**config.mk**
```make
export PLATFORM = asap7
export DESIGN_NAME = lfsr_word_sequencer_flat
export DESIGN_NICKNAME = d
export VERILOG_FILES = /design/src/rtl/lfsr_seq_pkg.sv /design/src/rtl/lfsr_word_sequencer_if.sv /design/src/rtl/lfsr_core.sv /design/src/rtl/lfsr_word_sequencer.sv /design/src/flat_wrapper.sv
export SDC_FILE = /design/constraint.sdc
export NUM_CORES = 1
export LEC_CHECK = 0
export BUFFER_PORTS_ARGS = -buffer_cell BUFx4_ASAP7_75t_R
export CAP_MARGIN = 20
export CORE_ASPECT_RATIO = 1.2
export CORE_UTILIZATION = 40
export CORNER = TC
export DETAILED_ROUTE_END_ITERATION = 10
export PLACE_DENSITY = 0.7
export SYNTH_ARGS = -nofsm -noshare
export SYNTH_HDL_FRONTEND = slang
export SYNTH_HIERARCHICAL = 1
export SYNTH_MINIMUM_KEEP_SIZE = 0
export SYNTH_SLANG_ARGS = --single-unit
export TNS_END_PERCENT = 30
```
**constraint.sdc**
```tcl
# times in ps, capacitances in fF
create_clock -name i_clock -period 311 [get_ports i_clock]
set_input_delay 15.55 -clock i_clock [delete_from_list [all_inputs] [get_ports i_clock]]
set_output_delay 15.55 -clock i_clock [all_outputs]
set_load 5 [all_outputs]
```
**src/rtl/lfsr_seq_pkg.sv**
```systemverilog
// Shared constants and FSM state type for the LFSR word sequencer.
// Imported by lfsr_core and lfsr_word_sequencer.
package lfsr_seq_pkg;

    localparam int LFSR_W_DEF    = 18;
    localparam int TAP_HI_DEF    = 18;
    localparam int TAP_LO_DEF    = 11;
    localparam int WORD_BITS_DEF = 16;
    localparam int CNT_W         = 6;
    localparam int STATE_W       = 2;

    localparam logic [LFSR_W_DEF-1:0] SEED_DEFAULT_DEF = 18'h3FFFF;

    typedef enum logic [STATE_W-1:0] {
        IDLE  = 2'd0,
        SHIFT = 2'd1,
        HOLD  = 2'd2
    } seq_state_t;

endpackage

```
**src/rtl/lfsr_word_sequencer_if.sv**
```systemverilog
// Word delivery handshake between the sequencer (master) and a consumer.
// The master holds word/word_valid stable until word_ready is seen.
interface lfsr_word_sequencer_if #(
    parameter int WORD_BITS = 16
) ();

    logic [WORD_BITS-1:0] word;
    logic                 word_valid;
    logic                 word_ready;

    modport master (
        output word,
        output word_valid,
        input  word_ready
    );

    modport slave (
        input  word,
        input  word_valid,
        output word_ready
    );

endinterface

```
**src/rtl/lfsr_core.sv**
```systemverilog
// Fibonacci LFSR register: step enable, synchronous load with
// all-zero seed substitution, serial output from the TAP_HI stage.
module lfsr_core
    import lfsr_seq_pkg::*;
#(
    parameter int              LFSR_W = LFSR_W_DEF,
    parameter int              TAP_HI = TAP_HI_DEF,
    parameter int              TAP_LO = TAP_LO_DEF,
    parameter logic [LFSR_W-1:0] SEED = SEED_DEFAULT_DEF
) (
    input  logic              i_clk,
    input  logic              i_rst,
    input  logic              i_step,
    input  logic              i_load,
    input  logic [LFSR_W-1:0] i_seed,
    output logic [LFSR_W-1:0] o_state,
    output logic              o_bit
);

    logic [LFSR_W-1:0] r_state;
    logic              w_fb;
    logic [LFSR_W-1:0] w_seed;

    // Stage k lives at bit k-1.
    assign w_fb    = r_state[TAP_HI-1] ^ r_state[TAP_LO-1];
    assign w_seed  = (i_seed == '0) ? SEED : i_seed;
    assign o_state = r_state;
    assign o_bit   = r_state[TAP_HI-1];

    always_ff @(posedge i_clk) begin
        if (i_rst) begin
            r_state <= SEED;
        end else if (i_load) begin
            r_state <= w_seed;
        end else if (i_step) begin
            r_state <= {r_state[LFSR_W-2:0], w_fb};
        end
    end

endmodule

```
**src/rtl/lfsr_word_sequencer.sv**
```systemverilog
// LFSR word sequencer: packs WORD_BITS serial LFSR bits per word.
// Optional period checker enabled by defining LFSR_PERIOD_CHECK_EN.
module lfsr_word_sequencer
    import lfsr_seq_pkg::*;
#(
    parameter int                LFSR_W       = LFSR_W_DEF,
    parameter int                TAP_HI       = TAP_HI_DEF,
    parameter int                TAP_LO       = TAP_LO_DEF,
    parameter int                WORD_BITS    = WORD_BITS_DEF,
    parameter logic [LFSR_W-1:0] SEED_DEFAULT = SEED_DEFAULT_DEF
) (
    input  logic                i_clock,
    input  logic                i_clear,
    input  logic                i_run,
    input  logic                i_seed_load,
    input  logic [LFSR_W-1:0]   i_seed,
    output logic                o_load_rejected,
    output logic                o_busy,
    output logic [LFSR_W-1:0]   o_lfsr_state,
`ifdef LFSR_PERIOD_CHECK_EN
    output logic                o_period_wrap,
    output logic                o_period_err,
`endif
    lfsr_word_sequencer_if.master m_word
);

    seq_state_t           r_state;
    seq_state_t           w_state_nxt;
    logic [CNT_W-1:0]     r_cnt;
    logic [CNT_W-1:0]     w_cnt_nxt;
    logic [WORD_BITS-1:0] r_shreg;
    logic [WORD_BITS-1:0] r_word;
    logic                 r_valid;
    logic                 r_rej;
    logic                 w_step;
    logic                 w_load;
    logic                 w_done;
    logic                 w_accept;
    logic                 w_bit;
    logic [LFSR_W-1:0]    w_lfsr;

    lfsr_core #(
        .LFSR_W (LFSR_W),
        .TAP_HI (TAP_HI),
        .TAP_LO (TAP_LO),
        .SEED   (SEED_DEFAULT)
    ) u_core (
        .i_clk   (i_clock),
        .i_rst   (i_clear),
        .i_step  (w_step),
        .i_load  (w_load),
        .i_seed  (i_seed),
        .o_state (w_lfsr),
        .o_bit   (w_bit)
    );

    // SHIFT spends WORD_BITS step cycles plus one cycle to publish the word.
    always_comb begin
        w_state_nxt = r_state;
        w_cnt_nxt   = r_cnt;
        w_step      = 1'b0;
        w_load      = 1'b0;
        w_done      = 1'b0;
        w_accept    = 1'b0;
        unique case (r_state)
            IDLE: begin
                w_load = i_seed_load;
                if (i_run) begin
                    w_state_nxt = SHIFT;
                    w_cnt_nxt   = '0;
                end
            end
            SHIFT: begin
                if (r_cnt == CNT_W'(WORD_BITS)) begin
                    w_done      = 1'b1;
                    w_state_nxt = HOLD;
                end else begin
                    w_step    = 1'b1;
                    w_cnt_nxt = r_cnt + 1'b1;
                end
            end
            HOLD: begin
                if (m_word.word_ready) begin
                    w_accept    = 1'b1;
                    w_state_nxt = i_run ? SHIFT : IDLE;
                    w_cnt_nxt   = '0;
                end
            end
            default: w_state_nxt = IDLE;
        endcase
    end

    always_ff @(posedge i_clock) begin
        if (i_clear) begin
            r_state <= IDLE;
            r_cnt   <= '0;
            r_shreg <= '0;
            r_word  <= '0;
            r_valid <= 1'b0;
            r_rej   <= 1'b0;
        end else begin
            r_state <= w_state_nxt;
            r_cnt   <= w_cnt_nxt;
            r_rej   <= i_seed_load && (r_state != IDLE);
            if (w_step) begin
                r_shreg <= (r_shreg << 1) | WORD_BITS'(w_bit);
            end
            if (w_done) begin
                r_word  <= r_shreg;
                r_valid <= 1'b1;
            end else if (w_accept) begin
                r_valid <= 1'b0;
            end
        end
    end

    assign m_word.word       = r_word;
    assign m_word.word_valid = r_valid;
    assign o_load_rejected   = r_rej;
    assign o_busy            = (r_state != IDLE);
    assign o_lfsr_state      = w_lfsr;

`ifdef LFSR_PERIOD_CHECK_EN
    logic [LFSR_W-1:0] r_pcnt;
    logic [LFSR_W-1:0] r_ref;
    logic              r_wrap;
    logic              r_err;
    logic [LFSR_W-1:0] w_pcnt_inc;
    logic [LFSR_W-1:0] w_next;

    assign w_pcnt_inc = r_pcnt + 1'b1;
    assign w_next     = {w_lfsr[LFSR_W-2:0],
                         w_lfsr[TAP_HI-1] ^ w_lfsr[TAP_LO-1]};

    // A full maximal-length cycle returns after exactly 2^LFSR_W-1 steps.
    always_ff @(posedge i_clock) begin
        if (i_clear) begin
            r_pcnt <= '0;
            r_ref  <= SEED_DEFAULT;
            r_wrap <= 1'b0;
            r_err  <= 1'b0;
        end else begin
            r_wrap <= 1'b0;
            if (w_load) begin
                r_pcnt <= '0;
                r_ref  <= (i_seed == '0) ? SEED_DEFAULT : i_seed;
            end else if (w_step) begin
                if (w_next == r_ref) begin
                    r_wrap <= 1'b1;
                    r_pcnt <= '0;
                    if (w_pcnt_inc != '1) begin
                        r_err <= 1'b1;
                    end
                end else begin
                    r_pcnt <= w_pcnt_inc;
                end
            end
        end
    end

    assign o_period_wrap = r_wrap;
    assign o_period_err  = r_err;
`endif

endmodule

```
**src/flat_wrapper.sv**
```systemverilog
// flat-port wrapper written by rule: the top's interface ports become plain ports
module lfsr_word_sequencer_flat import lfsr_seq_pkg::*;
#(
    parameter int                LFSR_W       = LFSR_W_DEF,
    parameter int                TAP_HI       = TAP_HI_DEF,
    parameter int                TAP_LO       = TAP_LO_DEF,
    parameter int                WORD_BITS    = WORD_BITS_DEF,
    parameter logic [LFSR_W-1:0] SEED_DEFAULT = SEED_DEFAULT_DEF
)
  (i_clock, i_clear, i_run, i_seed_load, i_seed, o_load_rejected, o_busy, o_lfsr_state, m_word_word, m_word_word_valid, m_word_word_ready);
  lfsr_word_sequencer_if #(.WORD_BITS(WORD_BITS)) m_word_i ();
  input  logic i_clock;
  input  logic i_clear;
  input  logic i_run;
  input  logic i_seed_load;
  input  logic [LFSR_W-1:0] i_seed;
  output logic o_load_rejected;
  output logic o_busy;
  output logic [LFSR_W-1:0] o_lfsr_state;
  output wire logic [$bits(m_word_i.word)-1:0] m_word_word;
  output wire logic [$bits(m_word_i.word_valid)-1:0] m_word_word_valid;
  input wire logic [$bits(m_word_i.word_ready)-1:0] m_word_word_ready;
  assign m_word_word = m_word_i.word;
  assign m_word_word_valid = m_word_i.word_valid;
  assign m_word_i.word_ready = m_word_word_ready;
  lfsr_word_sequencer #(.LFSR_W(LFSR_W), .TAP_HI(TAP_HI), .TAP_LO(TAP_LO), .WORD_BITS(WORD_BITS), .SEED_DEFAULT(SEED_DEFAULT)) u_core (.i_clock(i_clock), .i_clear(i_clear), .i_run(i_run), .i_seed_load(i_seed_load), .i_seed(i_seed), .o_load_rejected(o_load_rejected), .o_busy(o_busy), .o_lfsr_state(o_lfsr_state), .m_word(m_word_i));
endmodule
```
# After elaboration in Yosys (flattened, before gate mapping)
# Index checks and enable logic that the tools add are counted.
[word_totals]
in_bits = 23
reg_bits = 60
wordCells = 47
output_inout_bits = 37
[classes]
n_addsub = 1
n_mux = 21
n_eq_ne = 7
bitwise_logic = 2
reduce_logical = 9
[ops]
columns = ["op", "n"]
rows = [
  ["$mux W18", 3],
  ["$logic_not A18 Y1", 1],
  ["$mux W6", 3],
  ["$pmux W6 S3", 1],
  ["$or A16 B1 Y16", 1],
  ["$mux W1", 10],
  ["$ne A2 B2 Y1 const B", 4],
  ["$add A6 B1 Y6 const B", 1],
  ["$eq A6 B5 Y1 const B", 1],
  ["$mux W2", 3],
  ["$pmux W2 S3", 1],
  ["$reduce_bool A2 Y1", 3],
  ["$reduce_and A4 Y1", 1],
  ["$reduce_and A3 Y1", 1],
  ["$reduce_bool A3 Y1", 1],
  ["$eq A2 B1 Y1 const B", 1],
  ["$eq A2 B2 Y1 const B", 1],
  ["$logic_not A2 Y1", 1],
  ["$logic_and A1 B1 Y1", 1],
  ["$xor A1 B1 Y1", 1],
]

# Depth between registers and ports, before layout
# Gate-level depths: netlist of run 1.
[logic_depth]
ltp_word = 5
depth_mapped = 11
depth_no_buf = 7

# By module
# Netlist of run 1, hierarchy kept.
[modules_own_cells]
columns = ["module", "cells_each", "n_inst", "seq_area_each_um2", "area_per_inst_um2"]
rows = [
  ["lfsr_word_sequencer", 212, 1, 12.247, 27.994],
  ["lfsr_core", 128, 1, 5.249, 15.251],
]

# Worst setup path before layout of run 1
# Ideal clock, no wire load.
[synth_path]
path_kind = "register to register"
startpoint = "register u_core.r_cnt[1]"
endpoint = "register u_core.u_core.r_state[10], in the netlist u_core/u_core/o_state[10]"
path_stages_with_launch = 10
path_slack_ps = -34.4
arrival_ps = 338.9
path_buffers = 3
path_cell_list = "DFFHQNx1 > AND4x2 > AND3x4 > NOR2x1 > BUFx3 > BUFx3 > BUFx2 > OA211x2 > AO21x1 > OR3x2"
[synth_via]
elab_chain_len = 4
[synth_lines]
columns = ["item", "line", "source"]
rows = [
  ["from (decl)", "lfsr_word_sequencer.sv:29", "logic [CNT_W-1:0] r_cnt;"],
  ["from (signal assigned)", "lfsr_word_sequencer.sv:103", "r_cnt <= w_cnt_nxt;"],
  ["$eq A6 B5 Y1", "lfsr_word_sequencer.sv:74", "if (r_cnt == CNT_W'(WORD_BITS)) begin"],
  ["$mux W1", "lfsr_word_sequencer.sv:74", ""],
  ["$mux W1", "lfsr_word_sequencer.sv:65", "unique case (r_state)"],
  ["net u_core.w_step", "lfsr_word_sequencer.sv:35", "logic w_step;"],
  ["$reduce_bool A2 Y1 (no line)", "--", ""],
  ["to (signal assigned)", "lfsr_core.sv:34", "r_state <= w_seed;"],
  ["to (signal assigned)", "lfsr_core.sv:36", "r_state <= {r_state[LFSR_W-2:0], w_fb};"],
  ["to (decl)", "lfsr_core.sv:20", "logic [LFSR_W-1:0] r_state;"],
]
# The timed path passes the listed nets, and every way through them passes these cells.
# A chain may end at the register's enable or synchronous reset.

# Final worst setup path of run 1
[layout_path]
startpoint = "register u_core.r_cnt[2]"
endpoint = "register u_core.u_core.r_state[3], in the netlist u_core/u_core/o_state[3]"
[layout_via]
elab_chain_len = 4
[layout_lines]
columns = ["item", "line"]
rows = [
  ["$eq A6 B5 Y1", "lfsr_word_sequencer.sv:74"],
  ["$mux W1", "lfsr_word_sequencer.sv:74"],
  ["$mux W1", "lfsr_word_sequencer.sv:65"],
  ["$reduce_bool A2 Y1 (no line)", "--"],
]
# Every way passes these cells.

==> results.md, run 1 <==
- Unrepaired setup endpoints after global routing: no
- Critical path class: flip-flop to flip-flop
- Average footprint of a synthesized cell: 0.1272 um2
- Total power density per cell area: ~9800 mW/mm2
- Status: finished clean
- Worst EP required: 367 ps
- Kind of start point of the critical path: flip-flop
- Area added between synthesis and finish: 21.28%
- Core footprint: 104.6 um2
- Worst slew margin relative to its limit: 73.47%
- Final-stage net count: 426
- Wire length after detailed routing: 838 um
- Storage cell area: 17.50 um2
- Biggest fanout along the worst timing path: 16
- Fraction of layout instances using a drive strength above 1: ~45%
- Max Buffers Root-to-Sink: 2
- CTS clk-pin slew, worst paths: roughly 20 ps
- Hold slack final: 7.453 ps
- Category of cells accounting for the largest share of critical-path delay: simple AND/OR/NAND/NOR gates
- Initial core utilization: 41.34%
- WL M3: 413 um
- Pin count of the biggest net entering global routing: 34
- Detailed-routing wirelength on M2: 322 um
- WL/cell: 1.721 um
- Cells resized by post-CTS repair: 0
- Overall overflow remaining after global route: 0
- Post-CTS Setup Inserts: 0
- Number of DRC violations after detailed-routing iteration 0: about 150
- Count of placed standard cells including taps: ~470
- H-Tree Level Count: 3
- Detailed Routing Iterations Pass 1: 4
- Shortest period the worst path allows: 300.2 ps
- DRC viols: 0
- Share of the clock period used by the worst path: 96.52%
- Number of ports placed on the die boundary: 60
- Switching power summed over all nets: 0.0001399 W
- Highest-count cells in the layout ignoring fill and taps: 68 x BUFx4_ASAP7_75t_R, 60 x DFFHQNx1_ASAP7_75t_R, 58 x INVx1_ASAP7_75t_R
- YS warnings: 34
- Sequential area share after synthesis: around two fifths
- Mapped cell area: 43.24 um2
- Final count of negative-setup-slack endpoints: 0
- HPWL after detailed placement: 593.2 um
- Leakage power figure: 49.21 nW
- Largest clock skew in the final design: 3.551 ps
- Post-Syn Nets: between 300 and 400
- Number of standard cells in the final layout excluding fillers: roughly 490
- Antenna viol nets, final: 0
- Chip height: 13.39 um
- Clock root buffer: BUFx4_ASAP7_75t_R
- Antenna Diode Count: 0
- Number of vias after detailed routing: 3182
- Post-synthesis sequential element count: 60
- Worst-Skew Late Latency: approximately 60 ps
- Final GP Congestion: 0.5347
- Switching fraction of total power: between 20 and 30%
- Post-Route Setup TNS: 0 ps
- Total clock buffers created by CTS: 9
- Clock tree from TritonCTS: built
- Fraction of the core area covered by cells at the end of the flow: approximately half
- Area of the die: between 150 and 200 um2
- Cell count after synthesis: 340
- Global routing usage summed across all routing layers: 6.743%
- Arrival time worst endpoint: 356 ps
- Clock power frac: around 29%
- Internal power of the cells: 0.0003715 W
- Fmax: approximately 3300 MHz
- Critical Path Max Stage Delay: between 60 and 70 ps
- Least-Margin Pin Slew: roughly 85 ps
- Final hold violations: 0
- Cell breakdown of the critical path: AND4x2 -> AND3x4 -> NOR2x2 -> BUFx6f -> OA211x2 -> AO21x1 -> OR3x2
- Number of buffer and inverter instances along the worst setup path: 1
- Dominant register cell in the synthesized netlist: DFFHQNx1_ASAP7_75t_R
- Site Rows: 41
- Number of buffers inserted by port buffering: about 60
- Fraction of registers with async set or reset after synthesis: 0%
- Combinational fraction of design power: 21.4%
- Layout filler cell count: approximately 530
- Multi-input combinational cell area: a little over 20 um2
- Synth cell types: 33
- Die outline width: 11.49 um
- Pins over their slew limit: 0
- Maximum resistive drop on vdd: 3.165 mV
- Hold Path Class: input port to flip-flop
- Sink count of the clock tree: 60
- Share of total power in sequential cells: 49.3%
- Most common cell after layout, fill and taps aside: BUFx4_ASAP7_75t_R
- Global-route wire length before repair: roughly 1400 um
- Number of global-route vias before repair: 3023
- Ratio of routed vias to standard cells: 6.534
- Critical Path End Type: flip-flop
- Max Cap Violations: 0
- Routed wire length on M4: 65 um
- Crit path max-delay cell type: DFFHQNx1_ASAP7_75t_R
==> layer usage <==
metal	vias up	track usage (%)	share of wire [%]
M4	46	2.213	7.8
M7	-	0	0
M2	1684	14.65	38
M1	1280	-	-
M5	0	2.908	4.3
M6	0	0	0
M3	172	13.29	49
==> state kept, by name, indices dropped and copies added, names as in the netlist <==
name	flops
u_core/r_cnt	6
u_core/r_state	2
u_core/r_shreg	16
u_core/m_word.word_valid	1
u_core/u_core/o_state	18
u_core/o_load_rejected	1
u_core/m_word.word	16
==> cells by family after synthesis <==
family                    Yosys count  share of synthesized area [%]
and+or+nand+nor                   105                          24.81
AOI/OAI and AO/OA                  87                          22.52
buffers and inverters              87                          11.83
DFF                                60                          40.46
xor gates and xnor gates            1                         0.3709
==> through the flow <==
stage               instance area (um2)  worst slack (ps)  total power, W
floorplan                         43.93            -4.825       0.0003475
global placement                  50.67             22.69       0.0003689
detailed placement                50.67             18.32       0.0003694
CTS                               52.37             12.38       0.0005128
global route                      52.44             3.068       0.0005251
finish                            52.44             10.81       0.0005115
==> tightest hold or removal path, delay by kind of cell <==
kind	cells	cell delay (ps)
AOI/OAI and AO/OA	1	17
buffers and inverters	1	20
and+or+nand+nor	1	15
==> final cells by class <==
class                           instances  share of cell area, %
Clock buffer                           11                  2.280
Tap cell                               82                  4.559
Timing Repair Buffer                   79                  14.98
Multi-Input combinational cell        193                  39.45
Sequential cell                        60                  33.36
Inverter                               60                  5.088
Clock inverter                          2                 0.2780
==> path summary, 6_finish.rpt <==
kind                                                 startpoint                               endpoint  slack, ps  cells after the start
worst max-delay path               u_core/r_cnt[2]$_SDFFE_PP0P_  u_core/u_core/o_state[3]$_SDFFE_PP1P_         11                      7
worst max register to register     u_core/r_cnt[2]$_SDFFE_PP0P_  u_core/u_core/o_state[3]$_SDFFE_PP1P_         11                      7
worst min register to register  u_core/r_shreg[14]$_SDFFE_PP0P_        u_core/r_shreg[15]$_SDFFE_PP0P_         64                      1
worst min-delay path                                  i_seed[4]  u_core/u_core/o_state[4]$_SDFFE_PP1P_          7                      3
==> cell usage after synthesis, types with 3 or more instances <==
master / instances / area [um2]
AOI21x1_ASAP7_75t_R: 3 / 0.3499
OR4x1_ASAP7_75t_R: 3 / 0.3062
NAND2x1_ASAP7_75t_R: 37 / 3.237
BUFx3_ASAP7_75t_R: 7 / 0.6124
OAI21x1_ASAP7_75t_R: 3 / 0.3499
OA211x2_ASAP7_75t_R: 50 / 5.832
OR3x1_ASAP7_75t_R: 21 / 1.837
AO21x1_ASAP7_75t_R: 21 / 1.837
BUFx2_ASAP7_75t_R: 14 / 1.021
OA21x2_ASAP7_75t_R: 4 / 0.4082
BUFx6f_ASAP7_75t_R: 4 / 0.5832
AND3x1_ASAP7_75t_R: 6 / 0.5249
AO32x1_ASAP7_75t_R: 3 / 0.3499
OR3x2_ASAP7_75t_R: 19 / 1.939
NOR3x1_ASAP7_75t_R: 5 / 0.8019
INVx1_ASAP7_75t_R: 58 / 2.537
DFFHQNx1_ASAP7_75t_R: 60 / 17.50
==> power groups by stage <==
| stage | sequential [W] | clock [W] | combinational [W] |
|---|---|---|---|
| finish | 0.000252 | 0.000150 | 0.000110 |
| global route | 0.000253 | 0.000158 | 0.000114 |
| CTS | 0.000253 | 0.000151 | 0.000110 |
| detailed placement | 0.000261 | 0 | 0.000108 |
| global placement | 0.000261 | 0 | 0.000108 |
| floorplan | 0.000260 | 0 | 0.0000877 |
==> timing repair <==
item	in CTS	in global routing
hold buffers	5	1
endpoints found under the setup margin	0	0
endpoints found under the hold margin	4	1
(Power assumes the default switching activity.)
==> inputs of run 2 (changes only) <==
--- a/config.mk
+++ b/config.mk
@@ -5,13 +5,13 @@
 export SDC_FILE = /design/constraint.sdc
 export NUM_CORES = 1
 export LEC_CHECK = 0
-export BUFFER_PORTS_ARGS = -buffer_cell BUFx4_ASAP7_75t_R
+export BUFFER_PORTS_ARGS = -buffer_cell BUFx2_ASAP7_75t_R
 export CAP_MARGIN = 20
 export CORE_ASPECT_RATIO = 1.2
-export CORE_UTILIZATION = 40
+export CORE_UTILIZATION = 50
 export CORNER = TC
 export DETAILED_ROUTE_END_ITERATION = 10
-export PLACE_DENSITY = 0.7
+export PLACE_DENSITY = 0.83
 export SYNTH_ARGS = -nofsm -noshare
 export SYNTH_HDL_FRONTEND = slang
 export SYNTH_HIERARCHICAL = 1
==> results.md, run 2 (synthesis gave the netlist of run 1 again) <==
- Leakage power figure: 45.63 nW (was 49.21 nW)
- Least-Margin Pin Slew: 99.66 ps (was 84.89 ps)
- Clock tree from TritonCTS: built (unchanged)
- Fraction of layout instances using a drive strength above 1: 47.42% (was 44.69%)
- Layout filler cell count: 416 (was 526)
- Hold slack final: 7.534 ps (was 7.453 ps)
- Cells resized by post-CTS repair: 0 (unchanged)
- Antenna Diode Count: 0 (unchanged)
- Pins over their slew limit: 0 (unchanged)
- Number of buffers inserted by port buffering: 59 (unchanged)
- Internal power of the cells: 0.0003408 W (was 0.0003715 W)
- Status: finished clean (unchanged)
- Core footprint: 84.16 um2 (was 104.6 um2)
- Final GP Congestion: 0.5297 (was 0.5347)
- Final count of negative-setup-slack endpoints: 0 (unchanged)
- Number of global-route vias before repair: 3118 (was 3023)
- Site Rows: 37 (was 41)
- Worst EP required: 369 ps (was 367 ps)
- DRC viols: 0 (unchanged)
- Max Cap Violations: 0 (unchanged)
- HPWL after detailed placement: 574.7 um (was 593.2 um)
- Number of vias after detailed routing: 3271 (was 3182)
- Share of the clock period used by the worst path: 98.72% (was 96.52%)
- Highest-count cells in the layout ignoring fill and taps: 96 x BUFx2_ASAP7_75t_R, 60 x DFFHQNx1_ASAP7_75t_R, 58 x INVx1_ASAP7_75t_R (was 68 x BUFx4_ASAP7_75t_R, 60 x DFFHQNx1_ASAP7_75t_R, 58 x INVx1_ASAP7_75t_R)
- Biggest fanout along the worst timing path: 35 (was 16)
- WL M3: 423 um (was 413 um)
- WL/cell: 1.684 um (was 1.721 um)
- Antenna viol nets, final: 0 (unchanged)
- Ratio of routed vias to standard cells: 6.542 (was 6.534)
- Pin count of the biggest net entering global routing: 39 (was 34)
- Wire length after detailed routing: 842 um (was 838 um)
- Shortest period the worst path allows: 307.0 ps (was 300.2 ps)
- Hold Path Class: input port to flip-flop (unchanged)
- Global routing usage summed across all routing layers: 8.395% (was 6.743%)
- Number of DRC violations after detailed-routing iteration 0: 164 (was 146)
- Switching power summed over all nets: 0.0001465 W (was 0.0001399 W)
- Unrepaired setup endpoints after global routing: no (unchanged)
- Share of total power in sequential cells: 51.5% (was 49.3%)
- Critical Path End Type: flip-flop (unchanged)
- Maximum resistive drop on vdd: 2.524 mV (was 3.165 mV)
- Total clock buffers created by CTS: 9 (unchanged)
- Area added between synthesis and finish: 19.29% (was 21.28%)
- H-Tree Level Count: 3 (unchanged)
- Number of ports placed on the die boundary: 60 (unchanged)
- Final hold violations: 0 (unchanged)
- Critical path class: flip-flop to flip-flop (unchanged)
- Overall overflow remaining after global route: 0 (unchanged)
- Count of placed standard cells including taps: 458 (was 468)
- Worst slew margin relative to its limit: 68.86% (was 73.47%)
- Fmax: 3257 MHz (was 3331 MHz)
- Die outline width: 10.49 um (was 11.49 um)
- Detailed-routing wirelength on M2: 308 um (was 322 um)
- Routed wire length on M4: 74 um (was 65 um)
- Sink count of the clock tree: 60 (unchanged)
- Total power density per cell area: 9449 mW/mm2 (was 9754 mW/mm2)
- Post-CTS Setup Inserts: 0 (unchanged)
- Final-stage net count: 444 (was 426)
- Number of standard cells in the final layout excluding fillers: 500 (was 487)
- Worst-Skew Late Latency: 63 ps (was 60 ps)
- Clock power frac: 26.7% (was 29.2%)
- Max FFs per register: 18 (unchanged)
- Area of the die: 127.8 um2 (was 153.9 um2)
- Initial core utilization: 51.39% (was 41.34%)
- CTS clk-pin slew, worst paths: 32 ps (was 20 ps)
- Tot Pwr: 0.0004874 W (was 0.0005115 W)
- Kind of start point of the critical path: flip-flop (unchanged)
- Most common cell after layout, fill and taps aside: BUFx2_ASAP7_75t_R (was BUFx4_ASAP7_75t_R)
- Max Buffers Root-to-Sink: 2 (unchanged)
- Global-route wire length before repair: 1395 um (was 1359 um)
- Combinational fraction of design power: 21.8% (was 21.4%)
- Chip height: 12.19 um (was 13.39 um)
- Largest clock skew in the final design: 6.024 ps (was 3.551 ps)
- Detailed Routing Iterations Pass 1: 2 (was 4)
- Clock root buffer: BUFx2_ASAP7_75t_R (was BUFx4_ASAP7_75t_R)
- Switching fraction of total power: 30.06% (was 27.36%)
- Arrival time worst endpoint: 365 ps (was 356 ps)
[run 2: path summary, 6_finish.rpt]
path | startpoint | endpoint | slack, ps | depth (start not counted)
worst max-delay path | u_core/r_cnt[2]$_SDFFE_PP0P_ | u_core/u_core/o_state[5]$_SDFFE_PP1P_ | 4 | 7
worst min-delay path | m_word_word_ready | u_core/r_state[0]$_SDFFE_PP0P_ | 8 | 4
worst max register to register | u_core/r_cnt[2]$_SDFFE_PP0P_ | u_core/u_core/o_state[5]$_SDFFE_PP1P_ | 4 | 7
worst min register to register | u_core/r_shreg[14]$_SDFFE_PP0P_ | u_core/r_shreg[15]$_SDFFE_PP0P_ | 59 | 1
[run 2: worst max-delay path: stages (launching register included)]
cell and delay (ps):
DFFHQNx1_ASAP7_75t_R 67, AND4x2_ASAP7_75t_R 49, AND3x4_ASAP7_75t_R 33, NOR2x2_ASAP7_75t_R 12, BUFx6f_ASAP7_75t_R 34, OA211x2_ASAP7_75t_R 43
AO21x1_ASAP7_75t_R 23, OR3x2_ASAP7_75t_R 34
[run 2: metal layers]
metal	share of wire [%]	track usage, %	vias up
M7	0	0	-
M6	0	0	0
M5	4.2	3.086	0
M4	8.8	3.185	42
M3	50	17.34	216
M2	37	17.40	1694
M1	-	-	1319
[run 2: what timing repair did]
item	in CTS	in global routing
setup endpoints to repair	0	0
hold endpoints to repair	23	0
hold buffers	26	0
[run 2: final cells by class]
class | count | area (um2) | area share [%]
Multi-Input combinational cell | 193 | 20.69 | 40.11
Sequential cell | 60 | 17.50 | 33.92
Timing Repair Buffer | 97 | 7.363 | 14.27
Inverter | 60 | 2.668 | 5.172
Tap cell | 74 | 2.158 | 4.183
Clock buffer | 12 | 0.9185 | 1.781
Clock inverter | 4 | 0.2916 | 0.5653
[run 2: through the flow]
stage | utilization [%] | TNS (ps) | setup slack, ps | cell area, um2
2_1_floorplan | - | -70.75 | -4.825 | 43.93
3_3_place_gp | 57.61 | 0 | 22.34 | 48.48
3_5_place_dp | 57.61 | 0 | 18.04 | 48.48
4_1_cts | 61.30 | 0 | 10.27 | 51.58
5_1_grt | 61.30 | 0 | 1.594 | 51.58
6_report | 61.30 | 0 | 3.974 | 51.58
[run 2: power by group through the flow]
stage	Sequential [W]	Clock (W)	Combinational, W
finish	0.000251	0.000130	0.000106
global route	0.000252	0.000138	0.000111
CTS	0.000251	0.000131	0.000106
detailed placement	0.000261	0	0.000100
global placement	0.000261	0	0.0000992
floorplan	0.000260	0	0.0000877
==> inputs of run 3 (changes only) <==
--- a/config.mk
+++ b/config.mk
@@ -7,7 +7,6 @@
 export LEC_CHECK = 0
 export BUFFER_PORTS_ARGS = -buffer_cell BUFx2_ASAP7_75t_R
 export CAP_MARGIN = 20
-export CORE_ASPECT_RATIO = 1.2
 export CORE_UTILIZATION = 50
 export CORNER = TC
 export DETAILED_ROUTE_END_ITERATION = 10
==> results.md, run 3 (synthesis gave the netlist of run 1 again) <==
- Status: finished clean (unchanged)
- Post-CTS Setup Inserts: 0 (unchanged)
- Register-to-Register Setup Slack: 12 ps (was 4 ps)
- Sink count of the clock tree: 60 (unchanged)
- Site Rows: 34 (was 37)
- Worst EP required: 371 ps (was 369 ps)
- Worst-Skew Late Latency: 62 ps (was 63 ps)
- Share of the clock period used by the worst path: 96.11% (was 98.72%)
- M3 usage in global routing: 16.61% (was 17.34%)
- Critical R2R Capture: u_core/u_core/o_state[3]$_SDFFE_PP1P_ (was u_core/u_core/o_state[5]$_SDFFE_PP1P_)
- Final hold violations: 0 (unchanged)
- Worst slew margin relative to its limit: 70.52% (was 68.86%)
- Number of DRC violations after detailed-routing iteration 0: 83 (was 164)
- Max Buffers Root-to-Sink: 2 (unchanged)
- CTS clk-pin slew, worst paths: 30 ps (was 32 ps)
- Final-stage net count: 448 (was 444)
- Clock root buffer: BUFx2_ASAP7_75t_R (unchanged)
- Detailed Routing Iterations Pass 1: 4 (was 2)
- Tot Pwr: 0.0005332 W (was 0.0004874 W)
- Post-place setup slack: 16.74 ps (was 18.04 ps)
- DRC viols: 0 (unchanged)
- Total clock buffers created by CTS: 9 (unchanged)
- Grt M4 use: 2.841% (was 3.185%)
- Final GP Congestion: 0.5651 (was 0.5297)
- Fraction of layout instances using a drive strength above 1: 47.91% (was 47.42%)
- Core footprint: 84.77 um2 (was 84.16 um2)
- Worst setup path start: u_core/r_cnt[2]$_SDFFE_PP0P_ (unchanged)
- Max FFs per register: 18 (unchanged)
- Fmax: 3345 MHz (was 3257 MHz)
- Number of global-route vias before repair: 3146 (was 3118)
- Largest clock skew in the final design: 5.565 ps (was 6.024 ps)
- Maximum resistive drop on vdd: 2.685 mV (was 2.524 mV)
- Max Cap Violations: 0 (unchanged)
- Total power density per cell area: 10180 mW/mm2 (was 9449 mW/mm2)
- Number of vias after detailed routing: 3302 (was 3271)
- Number of buffers inserted by port buffering: 59 (unchanged)
- GR M2 Demand/Resource: 18.10% (was 17.40%)
- HPWL after detailed placement: 578.8 um (was 574.7 um)
- Layout filler cell count: 421 (was 416)
- WL/cell: 1.685 um (was 1.684 um)
- Overall overflow remaining after global route: 0 (unchanged)
- Hold slack final: 11.17 ps (was 7.534 ps)
- Launch point of the worst reg-to-reg path: u_core/r_cnt[2]$_SDFFE_PP0P_ (unchanged)
- Antenna viol nets, final: 0 (unchanged)
- Initial core utilization: 51.01% (was 51.39%)
- Final count of negative-setup-slack endpoints: 0 (unchanged)
- Antenna Diode Count: 0 (unchanged)
- Clock tree from TritonCTS: built (unchanged)
- Arrival time worst endpoint: 359 ps (was 365 ps)
- Shortest period the worst path allows: 298.9 ps (was 307.0 ps)
- Crit path setup slack, layout: 12.09 ps (was 3.974 ps)
- Critical Path End Type: flip-flop (unchanged)
- Kind of start point of the critical path: flip-flop (unchanged)
- Unrepaired setup endpoints after global routing: no (unchanged)
- Pin count of the biggest net entering global routing: 33 (was 39)
- Final design area excluding fillers: 52.37 um2 (was 51.58 um2)
- Highest-count cells in the layout ignoring fill and taps: 97 x BUFx2_ASAP7_75t_R, 60 x DFFHQNx1_ASAP7_75t_R, 58 x INVx1_ASAP7_75t_R (was 96 x BUFx2_ASAP7_75t_R, 60 x DFFHQNx1_ASAP7_75t_R, 58 x INVx1_ASAP7_75t_R)
- Leakage power figure: 47.34 nW (was 45.63 nW)
- Cells on worst reg2reg path: 7 (unchanged)
- Critical path class: flip-flop to flip-flop (unchanged)
- Detailed-routing wirelength on M2: 317 um (was 308 um)
- Wire length after detailed routing: 839 um (was 842 um)
- Hold Path Class: input port to flip-flop (unchanged)
- Most crowded layer after global routing: M2 (unchanged)
- Die outline width: 11.30 um (was 10.49 um)
- WL M3: 410 um (was 423 um)
- Dpl cell area: 48.68 um2 (was 48.48 um2)
- Multi-input combinational cell area: 20.69 um2 (unchanged)
- Area of the die: 127.7 um2 (was 127.8 um2)
- Least-Margin Pin Slew: 94.34 ps (was 99.66 ps)
- Most common cell after layout, fill and taps aside: BUFx2_ASAP7_75t_R (unchanged)
- Routed wire length on M4: 69 um (was 74 um)
- Pins over their slew limit: 0 (unchanged)
- Global-route wire length before repair: 1374 um (was 1395 um)
- Ratio of routed vias to standard cells: 6.631 (was 6.542)
- Chip height: 11.30 um (was 12.19 um)
- Number of ports placed on the die boundary: 60 (unchanged)
- Global routing usage summed across all routing layers: 8.397% (was 8.395%)
- Area added between synthesis and finish: 21.11% (was 19.29%)
- Setup crit end: u_core/u_core/o_state[3]$_SDFFE_PP1P_ (was u_core/u_core/o_state[5]$_SDFFE_PP1P_)
- Storage cell area: 17.50 um2 (unchanged)
- Biggest fanout along the worst timing path: 16 (was 35)
- H-Tree Level Count: 3 (unchanged)
==> run 3: cell types whose count changed in the layout (fill, tap and decap cells not counted), sizes merged <==
cell,change
BUF,+7
INV,-3
==> run 3: stage by stage <==
step                utilization [%]  TNS, ps  cells
floorplan                         -   -70.75    340
global placement              57.43        0    455
detailed placement            57.43        0    455
CTS                           61.52        0    495
global route                  61.78        0    498
finish                        61.78        0    498
==> run 3: cell type report <==
class | count | share of cell area [%]
clock inverters | 1 | 0.1949
flip-flops and latches | 60 | 33.41
multi-input cells | 193 | 39.50
inverters | 60 | 5.095
repair buffers | 101 | 14.92
clock buffers | 15 | 3.090
well taps | 68 | 3.786
==> run 3: timing repair <==
| action | 4_1_cts | 5_1_grt |
|---|---|---|
| hold endpoints to repair | 21 | 3 |
| setup endpoints to repair | 0 | 0 |
| gates resized for setup | 0 | 0 |
| hold buffers | 24 | 3 |
==> run 3: how the worst min path moves through the flow <==
stage                     slack (ps)                               endpoint        start  cells after the start
after global routing               7         u_core/r_state[0]$_SDFFE_PP0P_        i_run                      4
after CTS                       0.04  u_core/u_core/o_state[0]$_SDFFE_PP1P_    i_seed[0]                      3
after floorplan                   17      u_core/o_load_rejected$_SDFF_PP0_  i_seed_load                      1
after detailed placement          37      u_core/o_load_rejected$_SDFF_PP0_  i_seed_load                      2
after global placement            37      u_core/o_load_rejected$_SDFF_PP0_  i_seed_load                      2
final                             11         u_core/r_state[0]$_SDFFE_PP0P_        i_run                      4
==> run 3: critical path, stage by stage, from the launching register on <==
cell,delay [ps]
DFFHQNx1_ASAP7_75t_R,65
AND4x2_ASAP7_75t_R,48
AND3x4_ASAP7_75t_R,33
NOR2x2_ASAP7_75t_R,24
BUFx6f_ASAP7_75t_R,35
OA211x2_ASAP7_75t_R,35
AO21x1_ASAP7_75t_R,22
OR3x2_ASAP7_75t_R,33
==> run 3: routing by layer <==
metal	vias up	part of all wire [%]
M7	-	0
M1	1327	-
M2	1738	38
M6	0	0
M4	46	8.2
M5	0	4.9
M3	191	49
==> run 3: power by group <==
group	internal [W]	switching, W	total, W
Combinational	0.0000536	0.0000536	0.000107
Clock	0.0000906	0.0000842	0.000175
Sequential	0.000242	0.00000889	0.000251
